$ cat config.mk
export PLATFORM = asap7
export DESIGN_NAME = seg7_scan_driver
export DESIGN_NICKNAME = d
export VERILOG_FILES = /design/src/rtl/seg7_scan_driver.sv
export SDC_FILE = /design/constraint.sdc
export NUM_CORES = 1
export LEC_CHECK = 0
export BUFFER_PORTS_ARGS = -buffer_cell BUFx2_ASAP7_75t_R
export CORE_UTILIZATION = 45
export CORNER = TC
export DETAILED_ROUTE_END_ITERATION = 8
export PLACE_DENSITY_LB_ADDON = 0.15
export SLEW_MARGIN = 20
export SYNTH_ARGS = -nofsm -noshare
export SYNTH_HDL_FRONTEND = slang
export SYNTH_SLANG_ARGS = --single-unit
$ cat constraint.sdc
# times in ps, capacitances in fF
create_clock -name clk -period 390 [get_ports clk]
set_input_delay 19.5 -clock clk [delete_from_list [all_inputs] [get_ports clk]]
set_output_delay 19.5 -clock clk [all_outputs]
set_load 1 [all_outputs]
$ cat src/rtl/seg7_scan_driver.sv
// Four-digit multiplexed 7-segment scanner with frame-aligned word commit, blanking guard and leading-zero suppression.
// Latency: outputs registered, one cycle behind timer/index/shown; no backpressure, load is always accepted.
module seg7_scan_driver #(
  parameter int SCAN_PERIOD  = 120000,
  parameter int BLANK_CYCLES = 16
) (
  input  logic        clk,
  input  logic        reset,
  input  logic [15:0] value,
  input  logic        load,
  input  logic        blank_lz,
  output logic [3:0]  digit_anode,
  output logic [6:0]  segments,
  output logic        pending,
  output logic        frame
);

  localparam int TW = $clog2(SCAN_PERIOD);
  localparam logic [TW-1:0] LAST  = TW'(SCAN_PERIOD - 1);
  localparam logic [TW-1:0] BLANK = TW'(BLANK_CYCLES);

  logic [TW-1:0] timer;
  logic [1:0]    index;
  logic [15:0]   shown;
  logic [15:0]   pend_word;
  logic          pend_valid;

  logic          wrap;
  logic          commit;
  logic          in_blank;
  logic [3:0]    nib;
  logic          lead_zero;
  logic [6:0]    hex_seg;
  logic [6:0]    seg_nxt;
  logic [3:0]    anode_nxt;

  assign wrap     = (timer == LAST);
  assign commit   = wrap && (index == 2'd3);
  assign in_blank = (timer < BLANK);
  assign pending  = pend_valid;

  // lead_zero: this digit and every digit to its left are zero
  always_comb begin
    nib       = 4'h0;
    lead_zero = 1'b0;
    case (index)
      2'd0: begin nib = shown[15:12]; lead_zero = (shown[15:12] == 4'h0); end
      2'd1: begin nib = shown[11:8];  lead_zero = (shown[15:8]  == 8'h00); end
      2'd2: begin nib = shown[7:4];   lead_zero = (shown[15:4]  == 12'h000); end
      default: begin nib = shown[3:0]; lead_zero = 1'b0; end
    endcase
  end

  always_comb begin
    hex_seg = 7'b0000000;
    case (nib)
      4'h0: hex_seg = 7'b1111110;
      4'h1: hex_seg = 7'b0110000;
      4'h2: hex_seg = 7'b1101101;
      4'h3: hex_seg = 7'b1111001;
      4'h4: hex_seg = 7'b0110011;
      4'h5: hex_seg = 7'b1011011;
      4'h6: hex_seg = 7'b1011111;
      4'h7: hex_seg = 7'b1110000;
      4'h8: hex_seg = 7'b1111111;
      4'h9: hex_seg = 7'b1111011;
      4'hA: hex_seg = 7'b1110111;
      4'hB: hex_seg = 7'b0011111;
      4'hC: hex_seg = 7'b1001110;
      4'hD: hex_seg = 7'b0111101;
      4'hE: hex_seg = 7'b1001111;
      default: hex_seg = 7'b1000111;
    endcase
  end

  always_comb begin
    anode_nxt = 4'b1111;
    seg_nxt   = 7'b0000000;
    if (!in_blank) begin
      anode_nxt = ~(4'b1000 >> index);
      seg_nxt   = (blank_lz && lead_zero) ? 7'b0000000 : hex_seg;
    end
  end

  always_ff @(posedge clk or negedge reset) begin
    if (!reset) begin
      timer       <= '0;
      index       <= 2'd0;
      shown       <= 16'h0000;
      pend_word   <= 16'h0000;
      pend_valid  <= 1'b0;
      digit_anode <= 4'b1111;
      segments    <= 7'b0000000;
      frame       <= 1'b0;
    end else begin
      timer <= wrap ? '0 : timer + TW'(1);
      if (wrap) index <= index + 2'd1;
      if (commit && pend_valid) shown <= pend_word;
      // a load on the commit edge stays pending for the following frame
      if (load) begin
        pend_word  <= value;
        pend_valid <= 1'b1;
      end else if (commit) begin
        pend_valid <= 1'b0;
      end
      frame       <= commit;
      digit_anode <= anode_nxt;
      segments    <= seg_nxt;
    end
  end

endmodule

# [After elaboration in Yosys (flattened, before gate mapping)]
# Memory sizes are Yosys's and may differ from the RTL's.
# Index checks and enable logic that the tools add are counted.
# Widths: inputs -> output; s select.
[word_totals] ff_bits=64 latch_bits=0 ramBits=0 mem_bits_ro=112 input_bits=20 output_inout_bits=13 n_memories=1
[memory_table] memory="(name not given)" depth=16 width=7 rd=1 rd_ports_with_merged_regs=0 write_ports=0 line_no="56" text="case (nib)"
[op_classes] n_addsub=2 multipliers=0 div_mod_pow=0 magnitude_cmp=1 eq_ne=4 shift=1 mux=8 n_bitwise=1 n_reduce_logical=8
[ops] cell="$add 17x1->17 const B" count=1
[ops] cell="$eq 17x17->1 const B" count=1
[ops] cell="$lt 17x5->1 const B" count=1
[ops] cell="$mux 17" count=1
[ops] cell="$mux 7" count=2
[ops] cell="$logic_not 12->1" count=1
[ops] cell="$pmux 4 s3" count=1
[ops] cell="$logic_not 8->1" count=1
[ops] cell="$eq 2x2->1 const B" count=2
[ops] cell="$logic_not 4->1" count=1
[ops] cell="$mux 4" count=1
[ops] cell="$not 4->4" count=1
[ops] cell="$shr 4x2->4 const A" count=1
[ops] cell="$logic_and 1x1->1" count=3
[ops] cell="$pmux 1 s3" count=1
[ops] cell="$add 2x1->2 const B" count=1
[ops] cell="$eq 2x1->1 const B" count=1
[ops] cell="$logic_not 2->1" count=1
[ops] cell="$mux 1" count=2
[ops] cell="$reduce_bool 2->1" count=1

# [Longest topological paths before layout]
# Gate-level depths: netlist of the first run.
[depth] word_depth=5 ltp_mapped=7

# [Worst setup path before layout of the first run]
# No wires, ideal clock.
[synth_path] path_kind="register to register" startpoint="register timer[0]" endpoint="register timer[15]" setup_ps=18.8 arrival_ps=296.3 required_ps=371.2 slack_ps=74.9 stages_incl_launch_ff=6 path_buffers=0 period_less_slack_ps=315.1 path_cell_list="DFFASRHQNx1 OR5x1 OR5x1 OR4x1 XOR2x2 AND2x2"
[synth_via] elab_chain_cells=2 word_cells_on_any_way=3
[synth_lines] item="start: declaration" line_no="22" text="logic [TW-1:0] timer;"
[synth_lines] item="start signal: assignment" line_no="96" text="timer <= wrap ? '0 : timer + TW'(1);"
[synth_lines] item="$add 17x1->17 / $eq 17x17->1 (equally long branches)" line_no="96, 37"
[synth_lines] item="$mux 17 *" line_no="96"
# Every way passes the cells marked *; elsewhere a longest branch is shown, timed or not.
# A chain may end at the register's enable or synchronous reset.

# [Worst setup path after layout of the first run]
[layout_path] startpoint="register timer[0]" endpoint="register shown[14]"
[layout_via] elab_chain_cells=3
[layout_lines] item="$eq 17x17->1" line_no="37" text="assign wrap = (timer == LAST);"
[layout_lines] item="$logic_and 1x1->1" line_no="38" text="assign commit = wrap && (index == 2'd3);"
[layout_lines] item="$logic_and 1x1->1" line_no="98" text="if (commit && pend_valid) shown <= pend_word;"
[layout_lines] item="end signal: assignment" line_no="98"
[layout_lines] item="end: declaration" line_no="24" text="logic [15:0] shown;"
# No other way between the ends.

==> results.toml, run 1 <==
[finish]
finalNonFillerCells = 503
finish.utilization = 0.568
layout.filler_cells = 567
register_area_um2 = 24.3
num_antenna_cells = 0
post-route-cell-area_um2 = 57.6
area_growth_pct = 22.6
drive_gt1_frac = 0.382
multi_input_area_um2 = 20.8
finish.net_count = 448

[power]
powerDensity_nw_per_um2 = 4720
share_clk_of_total_power = 0.381
peakVddDrop_mv = 1.65
internal_power_mw = 0.189
sequentialPowerShare = 0.507
power.static_leakage_nw = 41.6
switchingPower_mw = 0.0827
p_comb_frac = 0.112
switching_share = 0.305

[flow_run]
cap_viol_max_count = 0

[route]
wire_per_inst_um = 1.49
drtAntennaViolNets = 0
wirelength_um = 751
avgViaCountPerCell = 6.09
first_iter_violations = 64
drt_first_pass_iters = 2
via_count = 3061
detail_route.drc_violations = 0

[grt]
grt_use_total = 0.0665
wire_length_of_the_first_global_routing_pass_um = 1300
grt_max_degree = 29
vias_in_the_first_global_route = 2927
grt.overflow.total = 0

[clock_network]
clockBufferDepth = 2
cts_tree = "built"
cts_sinks = 64
cts.hold.buffers_added = 36
cts_root_buffer = "BUFx2_ASAP7_75t_R"
ctsResizeCount = 0
clock_latency_ps = 62
htreeDepth = 3
cts_setup_buffers = 0
clk_transition_reported_paths_ps = 29
tritoncts_buffers = 9

[critical_path]
worst_ep_arrival_time_ps = 378
critical-path-top-delay-family = "simple AND/OR/NAND/NOR gates"
startpoint = "timer[0]$_DFF_PN0_"
slowest_stage = "DFFASRHQNx1_ASAP7_75t_R"
rr_worst_depth = 5
reg2reg_to = "shown[14]$_DFFE_PN0P_"
worstSetupPathDepth = 5
buffers_inverters_on_critical_path = 0
path_class = "reg2reg"
critPathCapture = "shown[14]$_DFFE_PN0P_"
worst_setup_path_start_kind = "register"
r2r_setup_slack_ps = 53
crit_fanout = 18
regToRegStartpoint = "timer[0]$_DFF_PN0_"
series_of_cell_instances_along_the_critical_path = "OR5x1 -> OR2x2 -> OR4x1 -> AND2x2 -> AOI21x1"
crit_path_max_incr_delay_ps = 80
cp_data_required_time_ps = 431
worstSetupEndpointType = "register"

[timing]
timing.slew.headroom = 0.556
setup_clock_skew_after_layout_ps = 5.45
timing.setup.tns_ps = 0
setup_viol = 0
worst_slew_pin_slew_ps = 142
timing.final.max_slew_violations = 0
period_share = 0.865
max_clock_freq_mhz = 2960
finalHoldViolCount = 0
timing.final.crit_period_ps = 337
rsz0062_at_grt = "false"

[floorplan]
placementRows = 37
core_area_um2 = 101
starting_density_of_the_core = 0.463
fp.dieH_um = 12.2
boundaryPins = 33
chipWidth_um = 12.2
dieArea_um2 = 149

[synth]
syn-mean-instance-area_um2 = 0.161
distinct_cells_synth = 29
syn_inst = 291
synth_warnings = 1
synth-seq-cells = 64
synth.area.top_cells = "DFFASRHQNx1_ASAP7_75t_R, AND2x2_ASAP7_75t_R, AOI21x1_ASAP7_75t_R"
synth-seq-area-share = 0.517
syn-cell-area_um2 = 47.0
synth_top_area_share = 0.517
post-synth-top-area-cell = "DFFASRHQNx1_ASAP7_75t_R"

[place]
placement.io_buffers = 32
place_inst = 453
placed_area_um2 = 53.7
place_hpwl_um = 535
finalWeightedCongestion = 0.543

[hold_path]
hold_path_class = "in2reg"

[outcome]
outcome = "completed"
flip-flops by register name, indices dropped and copies added (netlist names):
register	flops
index	2
timer	17
shown	16
digit_anode	4
pending	1
segments	7
frame	1
pend_word	16
synthesized netlist by cell type, drive strengths merged:
cell type and instances:
AOI22 1, AND2 32, AO22 1, NOR2 17, OR5 2, AO221 2
OAI21 4, OR3 14, AND3 4, OA21 13, OR2 5, BUF 11
AND5 2, AO211 8, MAJ 1, NAND2 12, OR4 7, INV 24
AOI211 6, XOR2 8, AOI21 17, XNOR2 3, TIEHI 1, AO21 19
AND4 6, DFFASRHQN 64, OA211 7
through the flow:
step           setup slack [ps]  power (mW)  hold WS [ps]
6_report                   52.7       0.272          6.15
5_1_grt                    41.8       0.282      0.000153
4_1_cts                    52.1       0.273          2.01
3_5_place_dp               57.3       0.166          43.3
3_3_place_gp               59.1       0.166          43.0
2_1_floorplan              74.9       0.156         -7.17
per-layer routing:
layer  GRT usage  up-vias  wire length (um)
M2         0.148     1722               312
M5        0.0279        0                23
M6             0        0                 0
M3         0.132      112               366
M4        0.0192       19                48
M1             -     1208                 -
M7             0        -                 0
final cells by class:
type / instances / share of cell area
clock inverters: 1 / 0.00127
repair buffers: 74 / 0.0947
well taps: 74 / 0.0375
tie cells: 64 / 0.0486
inverters: 24 / 0.0185
clock buffers: 11 / 0.0175
flip-flops and latches: 64 / 0.421
multi-input cells: 191 / 0.361
worst reg2reg max path: cells and delay by family (launching register included):
kind / cells / stage delay [ps]
simple gates: 4 / 225
compound gates: 1 / 13
flops: 1 / 80
cell usage in the layout, fill, tap and decap left out, types with 2 or more instances in the layout:
| cell | Yosys | routed |
|---|---|---|
| BUFx8_ASAP7_75t_R | 0 | 2 |
| DFFASRHQNx1_ASAP7_75t_R | 64 | 64 |
| XOR2x2_ASAP7_75t_R | 8 | 8 |
| TIEHIx1_ASAP7_75t_R | 1 | 64 |
| BUFx3_ASAP7_75t_R | 1 | 4 |
| OR4x1_ASAP7_75t_R | 7 | 7 |
| INVx1_ASAP7_75t_R | 23 | 23 |
| OR2x2_ASAP7_75t_R | 5 | 5 |
| AO221x1_ASAP7_75t_R | 2 | 2 |
| OR3x1_ASAP7_75t_R | 14 | 14 |
| AND4x1_ASAP7_75t_R | 6 | 6 |
| XNOR2x2_ASAP7_75t_R | 3 | 3 |
| OA211x2_ASAP7_75t_R | 7 | 7 |
| OR5x1_ASAP7_75t_R | 2 | 2 |
| AND5x1_ASAP7_75t_R | 2 | 2 |
| AOI21x1_ASAP7_75t_R | 17 | 17 |
| NAND2x1_ASAP7_75t_R | 12 | 12 |
| AOI211x1_ASAP7_75t_R | 6 | 6 |
| AO211x2_ASAP7_75t_R | 8 | 8 |
| AND3x1_ASAP7_75t_R | 4 | 4 |
| AND2x2_ASAP7_75t_R | 32 | 32 |
| OAI21x1_ASAP7_75t_R | 4 | 4 |
| NOR2x1_ASAP7_75t_R | 17 | 17 |
| AO21x1_ASAP7_75t_R | 19 | 19 |
| OA21x2_ASAP7_75t_R | 13 | 13 |
| BUFx2_ASAP7_75t_R | 10 | 79 |
worst min-delay path by stage:
stage / end / from / cells past startpoint / slack [ps]
2_1_floorplan: digit_anode[0]$_DFF_PN1_ / reset / 0 / -7
3_3_place_gp: pend_word[2]$_DFFE_PN0P_ / value[2] / 2 / 43
3_5_place_dp: pend_word[3]$_DFFE_PN0P_ / value[3] / 2 / 43
4_1_cts: digit_anode[2]$_DFF_PN1_ / reset / 4 / 2
5_1_grt: pend_word[10]$_DFFE_PN0P_ / value[10] / 4 / 0.0002
6_report: pend_word[8]$_DFFE_PN0P_ / value[8] / 4 / 6
power by group through the flow:
stage	sequential, mW	clock, mW	combinational [mW]
floorplan	0.141	0	0.0151
global placement	0.142	0	0.0238
detailed placement	0.142	0	0.0241
CTS	0.138	0.106	0.0301
global route	0.138	0.112	0.0326
finish	0.138	0.104	0.0305
cells by family after synthesis:
logic type,synth area share
fa+ha+maj,0.00279
other cells,0.000931
buf+inv,0.0400
xor+xnor,0.0376
simple gates,0.195
flops,0.517
compound gates,0.207
(Power assumes the default switching activity.)
==> run 2, diff against run 1 <==
--- a/config.mk
+++ b/config.mk
@@ -5,12 +5,14 @@
 export SDC_FILE = /design/constraint.sdc
 export NUM_CORES = 1
 export LEC_CHECK = 0
-export BUFFER_PORTS_ARGS = -buffer_cell BUFx2_ASAP7_75t_R
 export CORE_UTILIZATION = 45
 export CORNER = TC
 export DETAILED_ROUTE_END_ITERATION = 8
+export DONT_BUFFER_PORTS = 1
 export PLACE_DENSITY_LB_ADDON = 0.15
+export SKIP_LAST_GASP = 1
 export SLEW_MARGIN = 20
 export SYNTH_ARGS = -nofsm -noshare
 export SYNTH_HDL_FRONTEND = slang
 export SYNTH_SLANG_ARGS = --single-unit
+export TNS_END_PERCENT = 50
==> run 2 against run 1 <==
  * Sequential share of layout area hardly changed
  * Highest routed layer unchanged
  * Final cell count down 1.4%
  * Clock-buffer cell count is 2 higher
  * Sequential power barely moved
  * Largest cell class unchanged
  * Register-to-register slack got worse by 5 ps
  * Design area about the same
  * Power rose by 11%
  * Combinational power is 7.2% higher
==> results.toml, run 2 (synthesized netlist as in run 1, its figures left out) <==
[floorplan]
chipWidth_um = 12.2
dieArea_um2 = 149
core_area_um2 = 101
starting_density_of_the_core = 0.463
boundaryPins = 33
placementRows = 37
fp.dieH_um = 12.2

[critical_path]
r2r_setup_slack_ps = 48
worstSetupEndpointType = "register"
regToRegStartpoint = "timer[0]$_DFF_PN0_"
cp_data_required_time_ps = 431
crit_fanout = 18
path_class = "reg2reg"
worst_ep_arrival_time_ps = 383
worst_setup_path_start_kind = "register"
rr_worst_depth = 5
reg2reg_to = "shown[8]$_DFFE_PN0P_"

[finish]
finish.net_count = 439
final_common_cell = "BUFx2_ASAP7_75t_R"
most_frequent_cells_in_the_layout = "BUFx2_ASAP7_75t_R, DFFASRHQNx1_ASAP7_75t_R, TIEHIx1_ASAP7_75t_R"
largest_register_ffs = 17
layout.filler_cells = 523
area_growth_pct = 22.6
drive_gt1_frac = 0.372
top_regs = "timer x17, pend_word x16, shown x16"
register_area_um2 = 24.3
num_antenna_cells = 0
multi_input_area_um2 = 20.8
max_flop_register = "timer"

[clock_network]
clk_transition_reported_paths_ps = 31
cts_root_buffer = "BUFx2_ASAP7_75t_R"
cts_tree = "built"
clock_latency_ps = 62
cts_setup_buffers = 0
clockBufferDepth = 2
htreeDepth = 3
tritoncts_buffers = 9
cts_sinks = 64

[power]
powerDensity_nw_per_um2 = 5240
peakVddDrop_mv = 1.63
power.static_leakage_nw = 41.5

[timing]
setup_clock_skew_after_layout_ps = 5.15
finalHoldViolCount = 0
timing.slew.headroom = 0.543
postLayoutSetupSlackWorst_ps = 47.6
setup_viol = 0
max_clock_freq_mhz = 2920
timing.final.max_slew_violations = 0
rsz0062_at_grt = "false"
timing.setup.tns_ps = 0
period_share = 0.878
worst_slew_pin_slew_ps = 146
timing.final.crit_period_ps = 342

[flow_run]
cap_viol_max_count = 0

[route]
drt_first_pass_iters = 4
via_count = 2967
avgViaCountPerCell = 5.98
wire_per_inst_um = 1.59
detailroute.wirelength.m3_um = 389
drtAntennaViolNets = 0
detail_route.wirelength.m2_um = 327
first_iter_violations = 45
m4_length_um = 51
detail_route.drc_violations = 0
wirelength_um = 788

[place]
place_hpwl_um = 526
placement.io_buffers = 0
finalWeightedCongestion = 0.545
post-place-ws_ps = 56.2

[grt]
grt.overflow.total = 0
grt_max_degree = 65
wire_length_of_the_first_global_routing_pass_um = 1310
grt_use_total = 0.0675
vias_in_the_first_global_route = 2804

[outcome]
outcome = "completed"

[hold_path]
worst_hold_path.num_cells = 4
worstHoldStart = "value[8]"
hold_path_class = "in2reg"
timing.hold.worst_endpoint = "pend_word[8]$_DFFE_PN0P_"
-- run 2: critical path, cell delays in order, from the launching register on --
cell and delay, ps:
DFFASRHQNx1_ASAP7_75t_R 80, OR5x1_ASAP7_75t_R 64, OR2x2_ASAP7_75t_R 35, OR4x1_ASAP7_75t_R 79, AND2x2_ASAP7_75t_R 44, AOI21x1_ASAP7_75t_R 13
-- run 2: per-stage QoR --
| step | utilization | cells | hold slack, ps | total power, mW | area (um^2) |
|---|---|---|---|---|---|
| 2_1_floorplan | - | 354 | -7.17 | 0.156 | 49.7 |
| 3_3_place_gp | 0.505 | 419 | -0.244 | 0.156 | 51.2 |
| 3_5_place_dp | 0.505 | 419 | -0.578 | 0.156 | 51.2 |
| 4_1_cts | 0.560 | 486 | 1.64 | 0.302 | 56.8 |
| 5_1_grt | 0.568 | 496 | 0.220 | 0.313 | 57.6 |
| 6_report | 0.568 | 496 | 4.99 | 0.301 | 57.6 |
-- run 2: per-layer routing --
layer,up-vias,part of all wire,GRT usage
M6,0,0,0
M3,101,0.49,0.129
M7,-,0,0
M1,1192,-,-
M5,0,0.025,0.0265
M4,22,0.065,0.0219
M2,1652,0.41,0.156
-- run 2: how the worst max path moves through the flow --
stage,from,to,slack [ps],cells after the start
2_1_floorplan,timer[0]$_DFF_PN0_,timer[15]$_DFF_PN0_,75,5
6_report,timer[0]$_DFF_PN0_,shown[8]$_DFFE_PN0P_,48,5
4_1_cts,timer[0]$_DFF_PN0_,shown[8]$_DFFE_PN0P_,51,5
3_5_place_dp,timer[0]$_DFF_PN0_,shown[8]$_DFFE_PN0P_,56,5
3_3_place_gp,timer[0]$_DFF_PN0_,shown[14]$_DFFE_PN0P_,59,5
5_1_grt,timer[0]$_DFF_PN0_,shown[9]$_DFFE_PN0P_,38,5
-- run 2: where the power goes --
part	leakage (nW)	switching, mW	internal [mW]
Clock	1.88	0.0664	0.0648
Combinational	29.4	0.0164	0.0162
Sequential	10.3	0.00449	0.133
Total	41.5	0.0874	0.214
-- run 2: area by class of cell --
cell class | instances | share of cell area
clock inverter | 1 | 0.00152
inverter | 24 | 0.0185
clock buffer | 13 | 0.0251
tap | 74 | 0.0375
tie | 64 | 0.0486
timing repair buffer | 65 | 0.0864
multi-input combinational | 191 | 0.361
sequential | 64 | 0.421
-- run 2: what timing repair did --
action	in CTS	in global routing
hold buffers	53	10
endpoints found under the setup margin	0	0
endpoints found under the hold margin	81	10
==> run 3, diff against run 2 <==
==> constraint.sdc (replaced) <==
# times in ps, capacitances in fF
create_clock -name clk -period 325 [get_ports clk]
set_input_delay 16.25 -clock clk [delete_from_list [all_inputs] [get_ports clk]]
set_output_delay 16.25 -clock clk [all_outputs]
set_load 1 [all_outputs]
==> run 3 against run 2 <==
  * Die area is the same
  * Flip-flop and latch count is the same
  * Routed wire length shrank 0.38%
  * Sequential share of layout area shrank 1.1 points
  * Critical path type unchanged
  * Largest cell class unchanged
==> results.toml, run 3 (synthesized netlist as in run 1, its figures left out) <==
[outcome]
outcome = "completed"

[critical_path]
path_common_cell = "OR5x1_ASAP7_75t_R"
crit_fanout = 4
critical-path-top-delay-family = "simple AND/OR/NAND/NOR gates"
worst_setup_path_start_kind = "register"
buffers_inverters_on_critical_path = 0
slowest_stage = "DFFASRHQNx1_ASAP7_75t_R"
path_class = "reg2reg"
series_of_cell_instances_along_the_critical_path = "OR5x1 -> OR5x1 -> OR4x1 -> XOR2x2 -> AND2x2"
cp_data_required_time_ps = 369
worst_ep_arrival_time_ps = 361
crit_path_max_incr_delay_ps = 71
worstSetupEndpointType = "register"

[floorplan]
core_area_um2 = 101
chipWidth_um = 12.2
fp.dieH_um = 12.2
boundaryPins = 33
dieArea_um2 = 149
starting_density_of_the_core = 0.463
placementRows = 37

[finish]
finish.net_count = 456
largest_register_ffs = 17
finish.utilization = 0.582
num_antenna_cells = 0
area_growth_pct = 25.8
max_flop_register = "timer"
post-route-cell-area_um2 = 59.1
final_common_cell = "BUFx2_ASAP7_75t_R"
most_frequent_cells_in_the_layout = "BUFx2_ASAP7_75t_R, DFFASRHQNx1_ASAP7_75t_R, TIEHIx1_ASAP7_75t_R"
top_regs = "timer x17, pend_word x16, shown x16"
finalNonFillerCells = 514
drive_gt1_frac = 0.398

[power]
peakVddDrop_mv = 2.18
powerDensity_nw_per_um2 = 6160
power.static_leakage_nw = 44.4

[clock_network]
cts_sinks = 64
clockBufferDepth = 2
tritoncts_buffers = 9
clk_transition_reported_paths_ps = 32
clock_latency_ps = 63
cts_root_buffer = "BUFx2_ASAP7_75t_R"
cts_tree = "built"
htreeDepth = 3

[route]
wirelength_um = 785
wire_per_inst_um = 1.53
drt_first_pass_iters = 4
detail_route.drc_violations = 0
via_count = 3102
avgViaCountPerCell = 6.04
drtAntennaViolNets = 0
first_iter_violations = 80

[grt]
grt.overflow.total = 0
vias_in_the_first_global_route = 2909
grt_max_degree = 65
wire_length_of_the_first_global_routing_pass_um = 1330
grt_use_total = 0.0689

[timing]
worst_slew_pin_slew_ps = 126
finalHoldViolCount = 0
rsz0062_at_grt = "false"
setup_clock_skew_after_layout_ps = 5.97
period_share = 0.974
timing.final.crit_period_ps = 316
timing.setup.tns_ps = 0
max_clock_freq_mhz = 3160
timing.final.max_slew_violations = 0
setup_viol = 0
timing.slew.headroom = 0.607

[place]
place_inst = 428
place_hpwl_um = 517
finalWeightedCongestion = 0.574
placed_area_um2 = 52.1
placement.io_buffers = 0

[flow_run]
cap_viol_max_count = 0

[hold_path]
hold_path_class = "in2async"
[run 3: path summary, 6_finish.rpt]
path | startpoint | endpoint | slack, ps | cells past startpoint
min in group clk | load | pending$_DFFE_PN0P_ | 11 | 2
max in group asynchronous | reset | digit_anode[2]$_DFF_PN1_ | 250 | 4
min | reset | pend_word[1]$_DFFE_PN0P_ | 9 | 4
max | timer[4]$_DFF_PN0_ | timer[15]$_DFF_PN0_ | 9 | 5
max reg2reg | timer[4]$_DFF_PN0_ | timer[15]$_DFF_PN0_ | 9 | 5
min reg2reg | pend_word[7]$_DFFE_PN0P_ | shown[7]$_DFFE_PN0P_ | 52 | 1
[run 3: power breakdown]
| group | switching [mW] | total [mW] | leakage (nW) | internal [mW] |
|---|---|---|---|---|
| Clock | 0.0806 | 0.159 | 1.88 | 0.0781 |
| Sequential | 0.00523 | 0.165 | 10.3 | 0.160 |
| Combinational | 0.0200 | 0.0404 | 32.3 | 0.0204 |
[run 3: worst register-to-register path: stages, from the launching register on]
cell and delay (ps):
DFFASRHQNx1_ASAP7_75t_R 71, OR5x1_ASAP7_75t_R 59, OR5x1_ASAP7_75t_R 60, OR4x1_ASAP7_75t_R 50
XOR2x2_ASAP7_75t_R 40, AND2x2_ASAP7_75t_R 19
[run 3: metal layers]
layer  global-route usage  share of wire  wire, um  up-vias
M7                      0              0         0        -
M6                      0              0         0        0
M3                  0.137           0.49       382      126
M2                  0.153           0.41       325     1724
M4                 0.0267          0.074        58       25
M1                      -              -         -     1227
M5                 0.0213          0.023        18        0
[run 3: what timing repair did]
item / in CTS / in global routing
endpoints found under the setup margin: 0 / 1
hold buffers: 66 / 3
setup buffers: 0 / 2
endpoints found under the hold margin: 81 / 3
[run 3: layout make-up]
cell class | count | area (um^2)
timing repair buffer | 82 | 6.43
fill | 546 | 42.4
clock buffer | 14 | 1.49
clock inverter | 1 | 0.0875
sequential | 64 | 24.3
tap | 74 | 2.16
multi-input combinational | 191 | 20.8
tie | 64 | 2.80
inverter | 24 | 1.06
[run 3: per-stage QoR]
| step | setup WS, ps | hold slack [ps] | power [mW] |
|---|---|---|---|
| 3_3_place_gp | 18.0 | -3.26 | 0.187 |
| 3_5_place_dp | 13.3 | -3.33 | 0.187 |
| 5_1_grt | 1.57 | 5.21 | 0.378 |
| 4_1_cts | 5.21 | 1.06 | 0.365 |
| 6_report | 8.51 | 8.61 | 0.364 |
| 2_1_floorplan | 9.90 | -10.4 | 0.188 |
